===== src/rtl/seq_divider_nb.sv =====
// seq_divider_nb: multi-cycle unsigned divider, Q = A / B and R = A mod B.
// It runs one restoring-division step per clock, using a single (D+1)-bit
// subtract done as P' + ~B + 1. It works as a start/done coprocessor.
//
// Ports:
//   i_clk        clock; all state updates on the rising edge
//   i_rst_n      asynchronous active-low reset
//   i_start      division request; sampled only while o_ready = 1
//   i_dividend   operand A, captured when a start is accepted
//   i_divisor    operand B, captured when a start is accepted
//   o_ready      idle; a start can be accepted
//   o_done       one-cycle pulse; the result registers are valid
//   o_quotient   quotient (registered)
//   o_remainder  remainder (registered)
//   o_div_zero   the last accepted operation had divisor = 0
//
// state | meaning
// IDLE  | waiting for i_start; o_ready = 1
// CALC  | one restoring step per cycle, D steps in total
// DONE  | results valid; o_done = 1 for this single cycle
module seq_divider_nb #(
  parameter int D = 16
) (
  input  logic         i_clk,
  input  logic         i_rst_n,
  input  logic         i_start,
  input  logic [D-1:0] i_dividend,
  input  logic [D-1:0] i_divisor,
  output logic         o_ready,
  output logic         o_done,
  output logic [D-1:0] o_quotient,
  output logic [D-1:0] o_remainder,
  output logic         o_div_zero
);

  localparam int CW = (D > 2) ? $clog2(D) : 1;
  localparam logic [CW-1:0] CNT_LAST = CW'(D - 1);
  localparam logic [D:0]    ONE      = {{D{1'b0}}, 1'b1};

  typedef enum logic [1:0] {S_IDLE, S_CALC, S_DONE} state_t;

  state_t state, state_nxt;

  // The top bit of the partial remainder is always 0 after a step, because
  // the stored value is always < B. Only the low D bits are kept.
  logic [D-1:0]  p_reg;
  logic [D-1:0]  q_reg;
  logic [D-1:0]  b_reg;
  logic [CW-1:0] cnt;

  logic [D:0]    p_sh;
  logic [D:0]    t_sub;
  logic [D-1:0]  p_nxt;
  logic [D-1:0]  q_nxt;
  logic          last_step;
  logic          div_by_zero;

  assign last_step   = (cnt == CNT_LAST);
  assign div_by_zero = (i_divisor == '0);

  // One restoring step. A clear borrow bit (t_sub[D] = 0) means P' >= B.
  always_comb begin
    p_sh  = {p_reg, q_reg[D-1]};
    t_sub = p_sh + ~{1'b0, b_reg} + ONE;
    p_nxt = t_sub[D] ? p_sh[D-1:0] : t_sub[D-1:0];
    q_nxt = {q_reg[D-2:0], ~t_sub[D]};
  end

  always_ff @(posedge i_clk or negedge i_rst_n) begin
    if (!i_rst_n) state <= S_IDLE;
    else          state <= state_nxt;
  end

  always_comb begin
    state_nxt = state;
    o_ready   = 1'b0;
    o_done    = 1'b0;
    case (state)
      S_IDLE: begin
        o_ready = 1'b1;
        if (i_start) state_nxt = div_by_zero ? S_DONE : S_CALC;
      end
      S_CALC: begin
        if (last_step) state_nxt = S_DONE;
      end
      S_DONE: begin
        o_done    = 1'b1;
        state_nxt = S_IDLE;
      end
      default: state_nxt = S_IDLE;
    endcase
  end

  always_ff @(posedge i_clk or negedge i_rst_n) begin
    if (!i_rst_n) begin
      p_reg       <= '0;
      q_reg       <= '0;
      b_reg       <= '0;
      cnt         <= '0;
      o_quotient  <= '0;
      o_remainder <= '0;
      o_div_zero  <= 1'b0;
    end else begin
      case (state)
        S_IDLE: begin
          if (i_start) begin
            if (div_by_zero) begin
              // Skip CALC entirely and publish the divide-by-zero result.
              o_quotient  <= '1;
              o_remainder <= i_dividend;
              o_div_zero  <= 1'b1;
            end else begin
              b_reg      <= i_divisor;
              p_reg      <= '0;
              q_reg      <= i_dividend;
              cnt        <= '0;
              o_div_zero <= 1'b0;
            end
          end
        end
        S_CALC: begin
          p_reg <= p_nxt;
          q_reg <= q_nxt;
          cnt   <= cnt + 1'b1;
          if (last_step) begin
            o_quotient  <= q_nxt;
            o_remainder <= p_nxt;
          end
        end
        default: ;
      endcase
    end
  end

endmodule


===== config.mk =====
export PLATFORM = ihp-sg13g2
export DESIGN_NAME = seq_divider_nb
export DESIGN_NICKNAME = d
export VERILOG_FILES = /design/src/rtl/seq_divider_nb.sv
export SDC_FILE = /design/constraint.sdc
export NUM_CORES = 1
export LEC_CHECK = 0
export ABC_AREA = 1
export BUFFER_PORTS_ARGS = -buffer_cell sg13g2_buf_2
export CORE_MARGIN = 30
export CORE_UTILIZATION = 30
export CTS_BUF_LIST = sg13g2_buf_4 sg13g2_buf_8
export CTS_CLUSTER_SIZE = 5
export DETAILED_ROUTE_END_ITERATION = 6
export SYNTH_ARGS = -nofsm -noshare
export SYNTH_HDL_FRONTEND = slang
export SYNTH_SLANG_ARGS = --single-unit

===== constraint.sdc =====
create_clock -name i_clk -period 2.27 [get_ports i_clk]
set_input_delay 0.227 -clock i_clk [delete_from_list [all_inputs] [get_ports i_clk]]
set_output_delay 0.227 -clock i_clk [all_outputs]
set_load 0.01 [all_outputs]

===== ihp-sg13g2_excerpts/config.mk =====
# Excerpt of ihp-sg13g2/config.mk
# The design's config.mk overrides what is set with ?=.
export DONT_USE_CELLS += \
sg13g2_lgcp_1 \
sg13g2_sighold \
sg13g2_slgcp_1 \
sg13g2_dfrbp_2
export IO_PLACER_V ?= Metal2
export IO_PLACER_H ?= Metal3
export CORE_MARGIN ?= 17.5
export PLACE_DENSITY ?= 0.65
export MIN_ROUTING_LAYER    ?= Metal2
export MAX_ROUTING_LAYER    ?= Metal5

===== ihp-sg13g2_excerpts/tech.lef =====
# Excerpt of ihp-sg13g2/lef/sg13g2_tech.lef
LAYER Metal1
  TYPE ROUTING ;
  DIRECTION HORIZONTAL ;
  PITCH 0.42 ;
  WIDTH 0.16 ;
END Metal1
LAYER Metal2
  TYPE ROUTING ;
  DIRECTION VERTICAL ;
  PITCH 0.48 ;
  WIDTH 0.20 ;
END Metal2
LAYER Metal3
  TYPE ROUTING ;
  DIRECTION HORIZONTAL ;
  PITCH 0.42 ;
  WIDTH 0.20 ;
END Metal3
LAYER Metal4
  TYPE ROUTING ;
  DIRECTION VERTICAL ;
  PITCH 0.48 ;
  WIDTH 0.20 ;
END Metal4
LAYER Metal5
  TYPE ROUTING ;
  DIRECTION HORIZONTAL ;
  PITCH 0.42 ;
  WIDTH 0.20 ;
END Metal5
# Excerpt of ihp-sg13g2/lef/sg13g2_stdcell.lef
SITE CoreSite
  CLASS CORE ;
  SIZE 0.48 BY 3.78 ;
END CoreSite

===== ihp-sg13g2_excerpts/setRC.tcl =====
# Excerpt of ihp-sg13g2/setRC.tcl
# kohm/um and pF/um, for estimates until the routed wires are extracted.
set_layer_rc -layer Metal2 -resistance 2.53519E-03 -capacitance 1.69121E-04
set_layer_rc -layer Metal3 -resistance 1.54329E-03 -capacitance 1.82832E-04
set_layer_rc -layer Metal4 -resistance 6.31424E-04 -capacitance 1.66454E-04
set_layer_rc -layer Metal5 -resistance 6.84051E-04 -capacitance 8.57431E-05
set_wire_rc -signal -resistance 2.07259E-03 -capacitance 1.73072E-04
set_wire_rc -clock -resistance 2.48603E-03 -capacitance 1.44812E-04

===== ihp-sg13g2_excerpts/cells.lib =====
/* Parts of the Liberty data used for synthesis and timing (excerpt, values as in the source). It
   holds, for a selection of cell families, the type with the most total area after synthesis of the
   first run. It also covers part of the worst setup path after synthesis of the first run. Some of
   that path's arcs have their delay table, in full. Further tables are examples, with their first
   few index points only. Everything else is left out. */
/* ihp-sg13g2/lib/sg13g2_stdcell_typ_1p20V_25C.lib */
library (sg13g2_stdcell_typ_1p20V_25C) {
  delay_model : table_lookup;
  capacitive_load_unit (1,pf);
  leakage_power_unit : "1pW";
  time_unit : "1ns";
  voltage_unit : "1V";
  nom_temperature : 25;
  nom_voltage : 1.2;
  operating_conditions (sg13g2_stdcell_typ_1p20V_25C) {
    process : 1;
    temperature : 25;
    voltage : 1.2;
  }
  power_lut_template (POWER_7x7ds1) {
    variable_1 : input_transition_time;
    variable_2 : total_output_net_capacitance;
  }
  lu_table_template (TIMING_DELAY_7x7ds1) {
    variable_1 : input_net_transition;
    variable_2 : total_output_net_capacitance;
  }
  power_lut_template (passive_POWER_7x1ds1) {
    variable_1 : input_transition_time;
  }
  cell (sg13g2_dfrbpq_1) {
    area : 48.9888;
    cell_leakage_power : 510.516;
    pin (Q) {
      direction : "output";
      function : "IQ";
    }
    pin (CLK) {
      direction : "input";
      capacitance : 0.00276968;
      internal_power () {
        rise_power (passive_POWER_7x1ds1) {
          index_1 ("0.0186, 0.0966");
          values ( \
            "0.0110468, 0.0106605" \
          );
        }
      }
    }
    pin (D) {
      direction : "input";
      capacitance : 0.00141962;
    }
    pin (RESET_B) {
      direction : "input";
      capacitance : 0.00508666;
    }
    ff (IQ,IQN) {
      clear : "RESET_B'";
      clocked_on : "CLK";
      next_state : "D";
    }
  }
  cell (sg13g2_nand2_1) {
    area : 7.2576;
    cell_leakage_power : 81.2456;
    pin (Y) {
      direction : "output";
      function : "!(A*B)";
      internal_power () {
        related_pin : "B";
        rise_power (POWER_7x7ds1) {
          index_1 ("0.0186, 0.0966, 0.174");
          index_2 ("0.001, 0.0234, 0.039");
          values ( \
            "0.00191815, 0.00206323, 0.00203896", \
            "0.00176814, 0.00192937, 0.00193448", \
            "0.00188254, 0.00186873, 0.00190522" \
          );
        }
      }
    }
    pin (A) {
      direction : "input";
      capacitance : 0.00288593;
    }
    pin (B) {
      direction : "input";
      capacitance : 0.00297812;
    }
  }
  cell (sg13g2_nand2_2) {
    area : 10.8864;
    pin (Y) {
      direction : "output";
      function : "!(A*B)";
      timing () {
        related_pin : "B";
        timing_sense : negative_unate;
        timing_type : combinational;
        cell_fall (TIMING_DELAY_7x7ds1) {
          index_1 ("0.0186, 0.0966, 0.174, 0.3294, 0.6408, 1.263, 2.5074");
          index_2 ("0.001, 0.0468, 0.078, 0.1296, 0.216, 0.36, 0.6");
          values ( \
            "0.0335398, 0.133185, 0.199677, 0.309473, 0.493418, 0.799786, 1.31017", \
            "0.0573555, 0.170153, 0.237361, 0.347459, 0.53152, 0.838136, 1.34871", \
            "0.0707263, 0.201703, 0.271956, 0.383336, 0.567648, 0.874229, 1.38559", \
            "0.0874377, 0.253501, 0.332187, 0.450887, 0.638709, 0.946017, 1.45676", \
            "0.109149, 0.33448, 0.431088, 0.567201, 0.771483, 1.08904, 1.60204", \
            "0.141235, 0.454795, 0.580609, 0.752435, 0.993675, 1.34648, 1.8855", \
            "0.190172, 0.620193, 0.797667, 1.02807, 1.33693, 1.76615, 2.37824" \
          );
        }
      }
    }
    pin (A) {
      direction : "input";
      capacitance : 0.00559162;
    }
    pin (B) {
      direction : "input";
      capacitance : 0.00571313;
    }
  }
  cell (sg13g2_nor2_1) {
    area : 7.2576;
    cell_leakage_power : 82.9235;
    pin (Y) {
      direction : "output";
      function : "!(A+B)";
    }
    pin (A) {
      direction : "input";
      capacitance : 0.00304068;
    }
    pin (B) {
      direction : "input";
      capacitance : 0.00291906;
    }
  }
  cell (sg13g2_nor2_2) {
    area : 10.8864;
    pin (Y) {
      direction : "output";
      function : "!(A+B)";
      timing () {
        related_pin : "B";
        timing_sense : negative_unate;
        timing_type : combinational;
        cell_rise (TIMING_DELAY_7x7ds1) {
          index_1 ("0.0186, 0.0966, 0.174, 0.3294, 0.6408, 1.263, 2.5074");
          index_2 ("0.001, 0.0234, 0.039, 0.0648, 0.108, 0.18, 0.3");
          values ( \
            "0.0310609, 0.0993172, 0.144975, 0.219761, 0.344584, 0.552478, 0.899323", \
            "0.0515849, 0.133242, 0.179925, 0.255235, 0.380412, 0.588677, 0.935714", \
            "0.062146, 0.161613, 0.212425, 0.289809, 0.415365, 0.623506, 0.970105", \
            "0.0767924, 0.204997, 0.266687, 0.354271, 0.486423, 0.696637, 1.04305", \
            "0.0960221, 0.26652, 0.346924, 0.456857, 0.612191, 0.839146, 1.19266", \
            "0.121341, 0.34647, 0.454533, 0.599503, 0.797765, 1.07213, 1.46405", \
            "0.153764, 0.45101, 0.594452, 0.790402, 1.05603, 1.41106, 1.90204" \
          );
        }
      }
    }
    pin (A) {
      direction : "input";
      capacitance : 0.00580332;
    }
    pin (B) {
      direction : "input";
      capacitance : 0.00560432;
    }
  }
  cell (sg13g2_o21ai_1) {
    area : 9.072;
    cell_leakage_power : 126.64;
    pin (Y) {
      direction : "output";
      function : "!((A1+A2)*B1)";
    }
    pin (A1) {
      direction : "input";
      capacitance : 0.00337155;
    }
    pin (A2) {
      direction : "input";
      capacitance : 0.0033406;
    }
    pin (B1) {
      direction : "input";
      capacitance : 0.00320963;
    }
  }
}

# Cells and area after synthesis of the first run, for the excerpt's cell types
[synth_cell_usage]
columns = ["cell_type", "count", "area_um2"]
rows = [
  ["dfrbpq_1", 87, 4262.0],
  ["nand2_1", 84, 609.6],
  ["nor2_1", 53, 384.7],
  ["o21ai_1", 40, 362.9],
  ["nand2_2", 31, 337.5],
  ["nor2_2", 10, 108.9],
  ["other types (21)", 251, 2450.8],
  ["all cells", 556, 8516.4],
]

# Slew, load and delay along the worst setup path after synthesis of the first run
# OpenSTA, ideal clock, no wires.
[synth_launch]
path_type = "register to register"
launch_clock_arrival_ns = 0.0000
[synth_arcs]
columns = ["cell_type", "arc", "edge_in_out", "input_slew_ns", "fanout", "load_cap_pF", "arc_delay_ns"]
rows = [
  ["dfrbpq_1", "CLK to Q", "rise to rise", 0.0000, 4, 0.0144, 0.1863],
  ["xnor2_1", "B to Y", "rise to rise", 0.0686, 2, 0.0084, 0.1111],
  ["nor2b_2", "B_N to Y", "rise to rise", 0.1047, 1, 0.0058, 0.1335],
  ["nor2b_2", "A to Y", "rise to fall", 0.0490, 2, 0.0106, 0.0415],
  ["nand2_2", "A to Y", "fall to rise", 0.0344, 2, 0.0058, 0.0317],
  ["nand3_1", "A to Y", "rise to fall", 0.0338, 3, 0.0112, 0.1119],
  ["nand2_2", "A to Y", "fall to rise", 0.1162, 2, 0.0056, 0.0510],
  ["nand3_1", "A to Y", "rise to fall", 0.0402, 2, 0.0084, 0.0972],
  ["nand2_2", "A to Y", "fall to rise", 0.0978, 2, 0.0056, 0.0483],
  ["nand3_1", "A to Y", "rise to fall", 0.0374, 2, 0.0084, 0.0961],
  ["nand2_2", "A to Y", "fall to rise", 0.0978, 2, 0.0058, 0.0487],
  ["nand3_1", "A to Y", "rise to fall", 0.0378, 1, 0.0055, 0.0781],
  ["[2 not listed]", "-", "-", "-", "-", "-", "-"],
  ["nand2_2", "A to Y", "fall to rise", 0.0409, 2, 0.0056, 0.0331],
  ["nand3_1", "A to Y", "rise to fall", 0.0333, 2, 0.0084, 0.0946],
  ["nand2_2", "A to Y", "fall to rise", 0.0978, 2, 0.0058, 0.0487],
  ["nand3_1", "A to Y", "rise to fall", 0.0378, 1, 0.0055, 0.0780],
  ["nand2_2", "B to Y", "fall to rise", 0.0722, 2, 0.0145, 0.0644],
  ["buf_8", "A to X", "rise to rise", 0.0518, 10, 0.0376, 0.0864],
  ["inv_4", "A to Y", "rise to fall", 0.0334, 1, 0.0055, 0.0222],
  ["nor2_2", "B to Y", "fall to rise", 0.0132, 9, 0.0487, 0.1706],
  ["nand2_2", "B to Y", "rise to fall", 0.2154, 2, 0.0083, 0.0977],
  ["nand2_2", "A to Y", "fall to rise", 0.0594, 1, 0.0058, 0.0384],
  ["nor2b_2", "A to Y", "rise to fall", 0.0365, 1, 0.0055, 0.0305],
  ["nor2_2", "B to Y", "fall to rise", 0.0269, 1, 0.0014, 0.0345],
]
[synth_path_end]
arrival_time_ns = 1.9307
t_required_ns = 2.1524
slack_ns = 0.2217

==> metrics.txt, run 1 <==
Hold Vio Cnt, Final 0; critical path's slowest cell dfrbpq_2; post-route non-filler standard cell count 689; Critical Path AT 2320 ps; outcome complete, but fails checks; critical path type register to register; Clock Latency Late Sink 240 ps; vias in the first global route 4065; period utilization 0.972; Die Y 228 um; Ant. Diodes 0; Critical Path Sink Type register; setup repair after global routing missed its margin yes; P&R area growth vs syn 16.2%; Fmax achieved 453 MHz; CTS tree built; PD cells 734 nW/um^2; via count 4050; initial antenna violation count 0; # clock sinks 87; Die ar. 52200 um^2; initial drt markers 198; DRC Markers 0; Placed Area 9220 um^2; CTS max path bufs 2; cts-stage hold buffer count 0; max-fanout violation count 1; top cells by area, synth dfrbpq_1 50%, nand2_1 7.2%, nor2_1 4.5%; # fillers 1830; Vias/cell 5.88; first-pass GRT wire length 28.0 mm; H-tree levels 4; failing checks fanout limit; Setup Total Neg Slack 0 ps; CTS buffer count 17; Mapped Cells 556; FF+latch count, synth 87; syn avg cell area 15.3 um^2; Ports 70; initial cell density of the core 0.305; Tap Count 0; maximum vdd drop 15.1 mV; RePlAce Congestion 0.504; Post-Syn Area 8520 um^2; max cap viols 0; reg2reg path depth 25; yosys warns 1; critical path fanouts, max 8; normalized max-slew margin 0.811; Post-Route WL 18.6 mm; Fin Hold WS 171 ps; worst hold stages 3; leakage 1180 nW; crit start category register; Remaining Overflow, GRT 0; Final ANT Viol Nets 0; crit-path most repeated cell nand2_2; prevailing post-synth register cell dfrbpq_1; PortBufs 69; Pre-antenna DRT Iters 4; net count after synthesis 591; row count 44; unique cell type count in the Yosys netlist 27; Post-DP HPWL 14.9 mm; worst slew pin tran 474 ps; CP peak stage delay 190 ps; Core Region 27900 um^2; count of final setup violators 0; CTS root buf buf_8; cell accounting for the most synthesized area dfrbpq_1; worst endpoint required time 2380 ps; clock slew at reported path FFs 30 ps; die width 228 um; min-delay worst type input port to register; final worst path period need 2210 ps; Final Skew 9.85 ps; wire per inst 26.9 um; share of cells above drive strength 1 0.244; # nets final 717; Placed Instances 649; Global Route Usage Sum 0.0478; area share of the largest cell type after synthesis 0.500; largest net degree at the start of global routing 17; sequential area share after synthesis 0.500; Final Max Tran Viols 0; overall power 7.27 mW; fin area 9900 um^2
worst max-delay path: cells and delay by family (launching register included):
family | cells | cell delay [ps]
buffers and inverters | 1 | 130
XOR/XNOR | 1 | 110
AND/OR/NAND/NOR | 23 | 1670
flip-flops | 1 | 190
repair_timing:
action | in CTS | in global routing
setup endpoints to repair | 0 | 33
gates resized for setup | 0 | 29
setup buffers | 0 | 14
cells in the mapped netlist (3+ instances only):
library cell and n:
xor2_1 5, a21o_1 19, buf_2 3, dfrbpq_1 87
nand4_1 8, o21ai_1 40, a22oi_1 11, nor2b_1 16
mux2_1 4, nor2_2 10, buf_1 21, nand2b_1 13
nand3_1 40, nand2_1 84, xnor2_1 12, nor2b_2 10
buf_8 6, inv_2 3, nor2_1 53, nor4_1 4
inv_1 42, a21oi_1 30, nand2_2 31
worst paths after layout:
kind,startpoint,slack [ps],endpoint
hold / removal,i_divisor[13],170,b_reg[13]
setup reg to reg,p_reg[1],60,o_remainder[12]
hold reg to reg,o_div_zero,290,o_div_zero
max in group asynchronous,i_rst_n,1340,b_reg[3]
setup / recovery,p_reg[1],60,o_remainder[12]
min in group asynchronous,i_rst_n,250,q_reg[10]
final cells by class:
type	instances	area, um^2	share of cell area
multi-input combinational	393	3730	0.377
clock inverter	9	49.0	0.00495
sequential	87	4270	0.431
inverter	46	261	0.0264
timing repair buffer	137	1190	0.120
clock buffer	17	401	0.0405
layer usage:
layer / GRT usage / vias to the layer above / routed length (um)
Metal3: 0.0709 / 51 / 7610
Metal2: 0.126 / 1858 / 10500
Metal1: - / 2141 / -
Metal4: 0 / 0 / 455
Metal5: 0 / - / 0
kinds of logic after synthesis:
| group | share of synthesized area |
|---|---|
| simple gates | 0.275 |
| compound gates | 0.119 |
| flops | 0.500 |
| buf+inv | 0.0684 |
| xor+xnor | 0.0290 |
| mux | 0.00852 |
power breakdown:
group	switching [mW]	internal [mW]
clock network	0.422	0.557
logic	1.67	1.23
registers	0.294	3.09
metrics by stage:
step,setup WS [ps],utilization
floorplan,222,-
global placement,47.2,0.330
detailed placement,12.2,0.330
CTS,5.05,0.346
global route,-156,0.354
finish,63.2,0.354
cells in the final DEF, fill, tap and decap left out:
master    Yosys  routed
inv_1        42      51
nand2_1      84      70
xor2_1        5       5
a21oi_2       1       1
nand2b_1     13      13
nor3_1        1       1
a22oi_1      11      11
nand2_2      31      45
nor2b_1      16      15
buf_1        21      60
nor2b_2      10      11
o21ai_1      40      40
nor4_1        4       4
dfrbpq_2      0       2
nor2_1       53      52
inv_2         3       3
buf_8         6      21
buf_2         3      73
a21oi_1      30      30
xnor2_1      12      12
mux2_1        4       4
and2_1        1       1
nand4_1       8       8
inv_4         1       1
nor2_2       10      11
a21o_1       19      19
dfrbpq_1     87      85
nand3_1      40      40
No activity file was read; power rests on OpenSTA's default activity.
==> inputs of run 2 (changes only) <==
- CORE_UTILIZATION: 30 -> 40
==> run 2 against run 1 <==
The flow still finishes with violations (fanout limit). Die area decreased by 19%. Clock skew increased by 0.68 ps. Flip-flop and latch count unchanged. Critical path depth stayed put. Wire length fell by 2.7%. Global-route usage grew 0.99 points. Setup slack improved by 12 ps. Cell count up 0.58%. Clock power shrank 2.0%. Sequential share of layout area increased by 0.10 points. Final area fell by 0.24%. Utilization increased by 12 points.
==> metrics.txt, run 2 (synthesis gave the netlist of run 1 again) <==
outcome complete, but fails checks (unchanged); failing checks fanout limit (unchanged); Hold Vio Cnt, Final 0 (unchanged); maximum vdd drop 6.89 mV (was 15.1 mV); Switch Pwr 2.37 mW (was 2.39 mW); pre-CTS setup slack 47.8 ps (was 12.2 ps); crit start category register (unchanged); critical path type register to register (unchanged); register-to-register path setup slack 80 ps (was 60 ps); period utilization 0.967 (was 0.972); H-tree levels 4 (unchanged); PD cells 733 nW/um^2 (was 734 nW/um^2); critical path fanouts, max 6 (was 8); Placed Instances 650 (was 649); initial drt markers 218 (was 198); cts-stage hold buffer count 0 (unchanged); wire per inst 26.0 um (was 26.9 um); Final Max Tran Viols 0 (unchanged); Tap Count 0 (unchanged); final worst path period need 2190 ps (was 2210 ps); row count 38 (was 44); die width 206 um (was 228 um); switch share 0.328 (about the same); normalized max-slew margin 0.893 (was 0.811); Ant. Diodes 0 (unchanged); internal power 4.87 mW (was 4.88 mW); Gate power share 0.399 (about the same); PortBufs 69 (unchanged); Placed Area 9230 um^2 (was 9220 um^2); max-fanout violation count 1 (unchanged); CP delay by family, top simple AND/OR/NAND/NOR gates (unchanged); initial cell density of the core 0.408 (was 0.305); CTS buffer count 17 (unchanged); max cap viols 0 (unchanged); Final Skew 10.5 ps (was 9.85 ps); # clock sinks 87 (unchanged); Die ar. 42400 um^2 (was 52200 um^2); Clock Latency Late Sink 240 ps (about the same); worst r2r src p_reg[1] (unchanged); Seq pwr share 0.468 (was 0.466); setup ws final 75.7 ps (was 63.2 ps); Fmax achieved 456 MHz (was 453 MHz); most frequent cells in the layout 85 x dfrbpq_1, 79 x nand2_1, 74 x buf_2 (was 85 x dfrbpq_1, 73 x buf_2, 70 x nand2_1); crit-path most repeated cell nand2_2 (unchanged); CTS root buf buf_8 (unchanged); Critical Path AT 2310 ps (was 2320 ps); Post-Route WL 18.0 mm (was 18.6 mm); # fillers 1298 (was 1830); Remaining Overflow, GRT 0 (unchanged); clock slew at reported path FFs 30 ps (about the same); number of cells on the critical path 25 (unchanged); Global Route Usage Sum 0.0577 (was 0.0478); post-route non-filler standard cell count 693 (was 689); RePlAce Congestion 0.503 (was 0.504); # nets final 721 (was 717); hold path endpoint b_reg[3] (was b_reg[13]); first-pass GRT wire length 27.8 mm (was 28.0 mm); count of final setup violators 0 (unchanged); Critical Path Sink Type register (unchanged); CTS tree built (unchanged); vias in the first global route 4177 (was 4065); Vias/cell 5.84 (was 5.88); reg2reg path depth 25 (unchanged); DRC Markers 0 (unchanged); worst slew pin tran 268 ps (was 474 ps); Worst Hold Launch i_divisor[3] (was i_divisor[13]); FF-to-FF End o_remainder[2] (was o_remainder[12]); via count 4045 (was 4050); CTS max path bufs 2 (unchanged); Clock power frac 0.133 (was 0.135); Setup Total Neg Slack 0 ps (unchanged); most common cell after layout, fill and taps aside dfrbpq_1 (unchanged); Pre-antenna DRT Iters 4 (unchanged); CP peak stage delay 200 ps (was 190 ps); final core occ 0.473 (was 0.354); overall power 7.24 mW (was 7.27 mW); initial antenna violation count 0 (unchanged); leakage 734 nW (was 1180 nW); worst endpoint required time 2380 ps (about the same); Fin Hold WS 158 ps (was 171 ps); Final ANT Viol Nets 0 (unchanged); largest net degree at the start of global routing 17 (unchanged); Ports 70 (unchanged); Die Y 206 um (was 228 um); Buf+Inv Stages, Crit Path 1 (unchanged); Post-DP HPWL 14.3 mm (was 14.9 mm); critical path's slowest cell dfrbpq_2 (unchanged); Worst Setup SP p_reg[1] (unchanged); min-delay worst type input port to register (unchanged); setup repair after global routing missed its margin yes (unchanged); share of cells above drive strength 1 0.229 (was 0.244); P&R area growth vs syn 16.0% (was 16.2%); worst hold stages 3 (unchanged); Core Region 20900 um^2 (was 27900 um^2); fin area 9880 um^2 (was 9900 um^2)
## run 2: changes by cell type in the layout (fill, tap and decap cells not counted)
cell,previous run,this run
nand2_1,70,79
nand2_2,45,36
buf_1,60,63
buf_4,0,2
buf_8,21,19
buf_2,73,74
nor2b_1,15,16
nor2b_2,11,10
## run 2: worst max path at each step
stage | to
final | o_remainder[2]
after global routing | o_remainder[11]
after CTS | o_remainder[15]
after detailed placement | o_remainder[15]
after global placement | o_remainder[2]
after floorplan | o_remainder[15]
## run 2: power groups by stage
stage	clock, mW	sequential [mW]	combinational (mW)
6_report	0.961	3.39	2.89
5_1_grt	1.04	3.45	3.23
4_1_cts	0.976	3.39	2.77
3_5_place_dp	0	3.41	2.75
3_3_place_gp	0	3.39	2.72
2_1_floorplan	0	3.36	1.93
## run 2: tightest hold or removal path: stages
cell and delay (ps):
buf_2 60, nand2_1 40, o21ai_1 40
## run 2: cell type report
| class | instances | area, um^2 | share of cell area |
|---|---|---|---|
| sequential | 87 | 4270 | 0.432 |
| timing repair buffer | 141 | 1200 | 0.122 |
| inverter | 46 | 261 | 0.0265 |
| multi-input combinational | 393 | 3690 | 0.374 |
| clock inverter | 9 | 49.0 | 0.00496 |
| clock buffer | 17 | 401 | 0.0406 |
## run 2: metal layers
metal	vias to the layer above	global-route usage	wire (um)
Metal5	-	0	0
Metal4	0	0.000727	423
Metal3	68	0.0851	7400
Metal2	1826	0.152	10200
Metal1	2151	-	-
## run 2: what timing repair did
item,CTS,global route
resized for setup,0,19
setup buffers,0,17
setup endpoints to repair,0,30
endpoints found under the hold margin,0,0
==> inputs of run 3 (changes only) <==
- CORE_MARGIN: 30 -> 20
==> run 3 against run 2 <==
The run still ends with fanout limit unresolved. First-iteration DRC count is 15% lower. Power is 0.82% higher. Via count is 0.57% higher. Critical path type unchanged. Combinational power is 2% higher. Hold slack better by 9.9 ps. Setup slack worse by 26 ps. Critical endpoint is now o_remainder[10]. Wire length is 5.0% lower. Maximum frequency is 1.2% lower. Sequential power hardly changed.
==> metrics.txt, run 3 (synthesis gave the netlist of run 1 again) <==
outcome complete, but fails checks (unchanged); failing checks fanout limit (unchanged); Post-Route WL 17.2 mm (was 18.0 mm); maximum vdd drop 5.70 mV (was 6.89 mV); share of cells above drive strength 1 0.247 (was 0.229); min-delay worst type input port to register (unchanged); initial drt markers 186 (was 218); Fin Hold WS 168 ps (was 158 ps); Critical Path Sink Type register (unchanged); max-fanout violation count 1 (unchanged); # nets final 723 (was 721); critical path's slowest cell dfrbpq_2 (unchanged); initial cell density of the core 0.419 (was 0.408); Multi-input gate area 3750 um^2 (was 3690 um^2); pre-CTS setup slack 0.752 ps (was 47.8 ps); P&R area growth vs syn 17.1% (was 16.0%); H-tree levels 4 (unchanged); Final ANT Viol Nets 0 (unchanged); first-pass GRT wire length 26.9 mm (was 27.8 mm); max cap viols 0 (unchanged); critical path type register to register (unchanged); CTS root buf buf_8 (unchanged); crit start category register (unchanged); Global Route Usage Sum 0.0686 (was 0.0577); Tap Count 0 (unchanged); die width 186 um (was 206 um); worst r2r src p_reg[1] (unchanged); crit-path most repeated cell nand2_2 (unchanged); worst slew pin tran 344 ps (was 268 ps); Placed Area 9220 um^2 (was 9230 um^2); Worst Setup SP p_reg[1] (unchanged); setup ws final 49.2 ps (was 75.7 ps); vias in the first global route 4247 (was 4177); Ant. Diodes 0 (unchanged); Final Max Tran Viols 0 (unchanged); leakage 706 nW (was 734 nW); PD cells 732 nW/um^2 (was 733 nW/um^2); # clock sinks 87 (unchanged); period utilization 0.978 (was 0.967); Clock Latency Late Sink 230 ps (was 240 ps); final worst path period need 2220 ps (was 2190 ps); clock slew at reported path FFs 30 ps (about the same); most common cell after layout, fill and taps aside dfrbpq_1 (unchanged); row count 37 (was 38); DRC Markers 0 (unchanged); count of final setup violators 0 (unchanged); Die ar. 34600 um^2 (was 42400 um^2); Ports 70 (unchanged); worst endpoint required time 2390 ps (was 2380 ps); Fmax achieved 450 MHz (was 456 MHz); Post-DP HPWL 13.4 mm (was 14.3 mm); RePlAce Congestion 0.512 (was 0.503); PortBufs 69 (unchanged); CTS tree built (unchanged); Setup Total Neg Slack 0 ps (unchanged); Core Region 20300 um^2 (was 20900 um^2); setup repair after global routing missed its margin yes (unchanged); Vias/cell 5.85 (was 5.84); Reg area 4270 um^2 (unchanged); CP peak stage delay 200 ps (about the same); via count 4068 (was 4045); Pre-antenna DRT Iters 4 (unchanged); Remaining Overflow, GRT 0 (unchanged); wire per inst 24.7 um (was 26.0 um); Final Skew 5.81 ps (was 10.5 ps); initial antenna violation count 0 (unchanged); CTS max path bufs 2 (unchanged); Hold Vio Cnt, Final 0 (unchanged); most frequent cells in the layout 85 x dfrbpq_1, 70 x buf_2, 68 x buf_1 (was 85 x dfrbpq_1, 79 x nand2_1, 74 x buf_2); # fillers 1194 (was 1298); overall power 7.30 mW (was 7.24 mW); largest net degree at the start of global routing 17 (unchanged); Die Y 186 um (was 206 um); CTS buffer count 17 (unchanged); normalized max-slew margin 0.863 (was 0.893); fin area 9980 um^2 (was 9880 um^2); critical path fanouts, max 8 (was 6); Critical Path AT 2340 ps (was 2310 ps); Worst Hold Launch i_divisor[14] (was i_divisor[3])
-- run 3: area by class of cell --
cell class | instances | area share
Clock buffer | 17 | 0.0402
Clock inverter | 9 | 0.00491
Inverter | 46 | 0.0262
Multi-Input combinational cell | 393 | 0.376
Sequential cell | 87 | 0.428
Timing Repair Buffer | 143 | 0.125
-- run 3: timing repair --
item	in CTS	in global routing
setup buffers	1	20
gates cloned	0	0
setup endpoints to repair	1	33
pin swaps	0	16
gates resized for setup	0	33
hold buffers	0	0
-- run 3: final timing paths --
check | slack, ps | to | depth (start not counted)
min reg2reg | 300 | o_div_zero | 2
max in group asynchronous | 1460 | o_remainder[5] | 3
min in group asynchronous | 240 | p_reg[3] | 1
max reg2reg | 50 | o_remainder[10] | 25
min | 170 | b_reg[14] | 3
max | 50 | o_remainder[10] | 25
-- run 3: per-layer routing --
metal   wire length [um]  vias to the layer above  global-route usage  share of wire
Metal2              9530                     1851               0.174           0.56
Metal4               290                        2            0.000917          0.017
Metal5                 0                        -                   0              0
Metal3              7330                       56               0.107           0.43
Metal1                 -                     2159                   -              -
-- run 3: report_power, final --
part	switching (mW)	internal (mW)
registers	0.302	3.09
logic	1.66	1.29
clock network	0.408	0.557
-- run 3: metrics by stage --
step,utilization,instances
2_1_floorplan,-,556
3_3_place_gp,0.453,648
3_5_place_dp,0.453,648
4_1_cts,0.476,675
5_1_grt,0.491,695
6_report,0.491,695
-- run 3: worst max-delay path: cells and delay by family (launching register included) --
| kind | cells | cell delay (ps) |
|---|---|---|
| buf+inv | 1 | 130 |
| simple gates | 23 | 1670 |
| flops | 1 | 200 |
| xor+xnor | 1 | 100 |
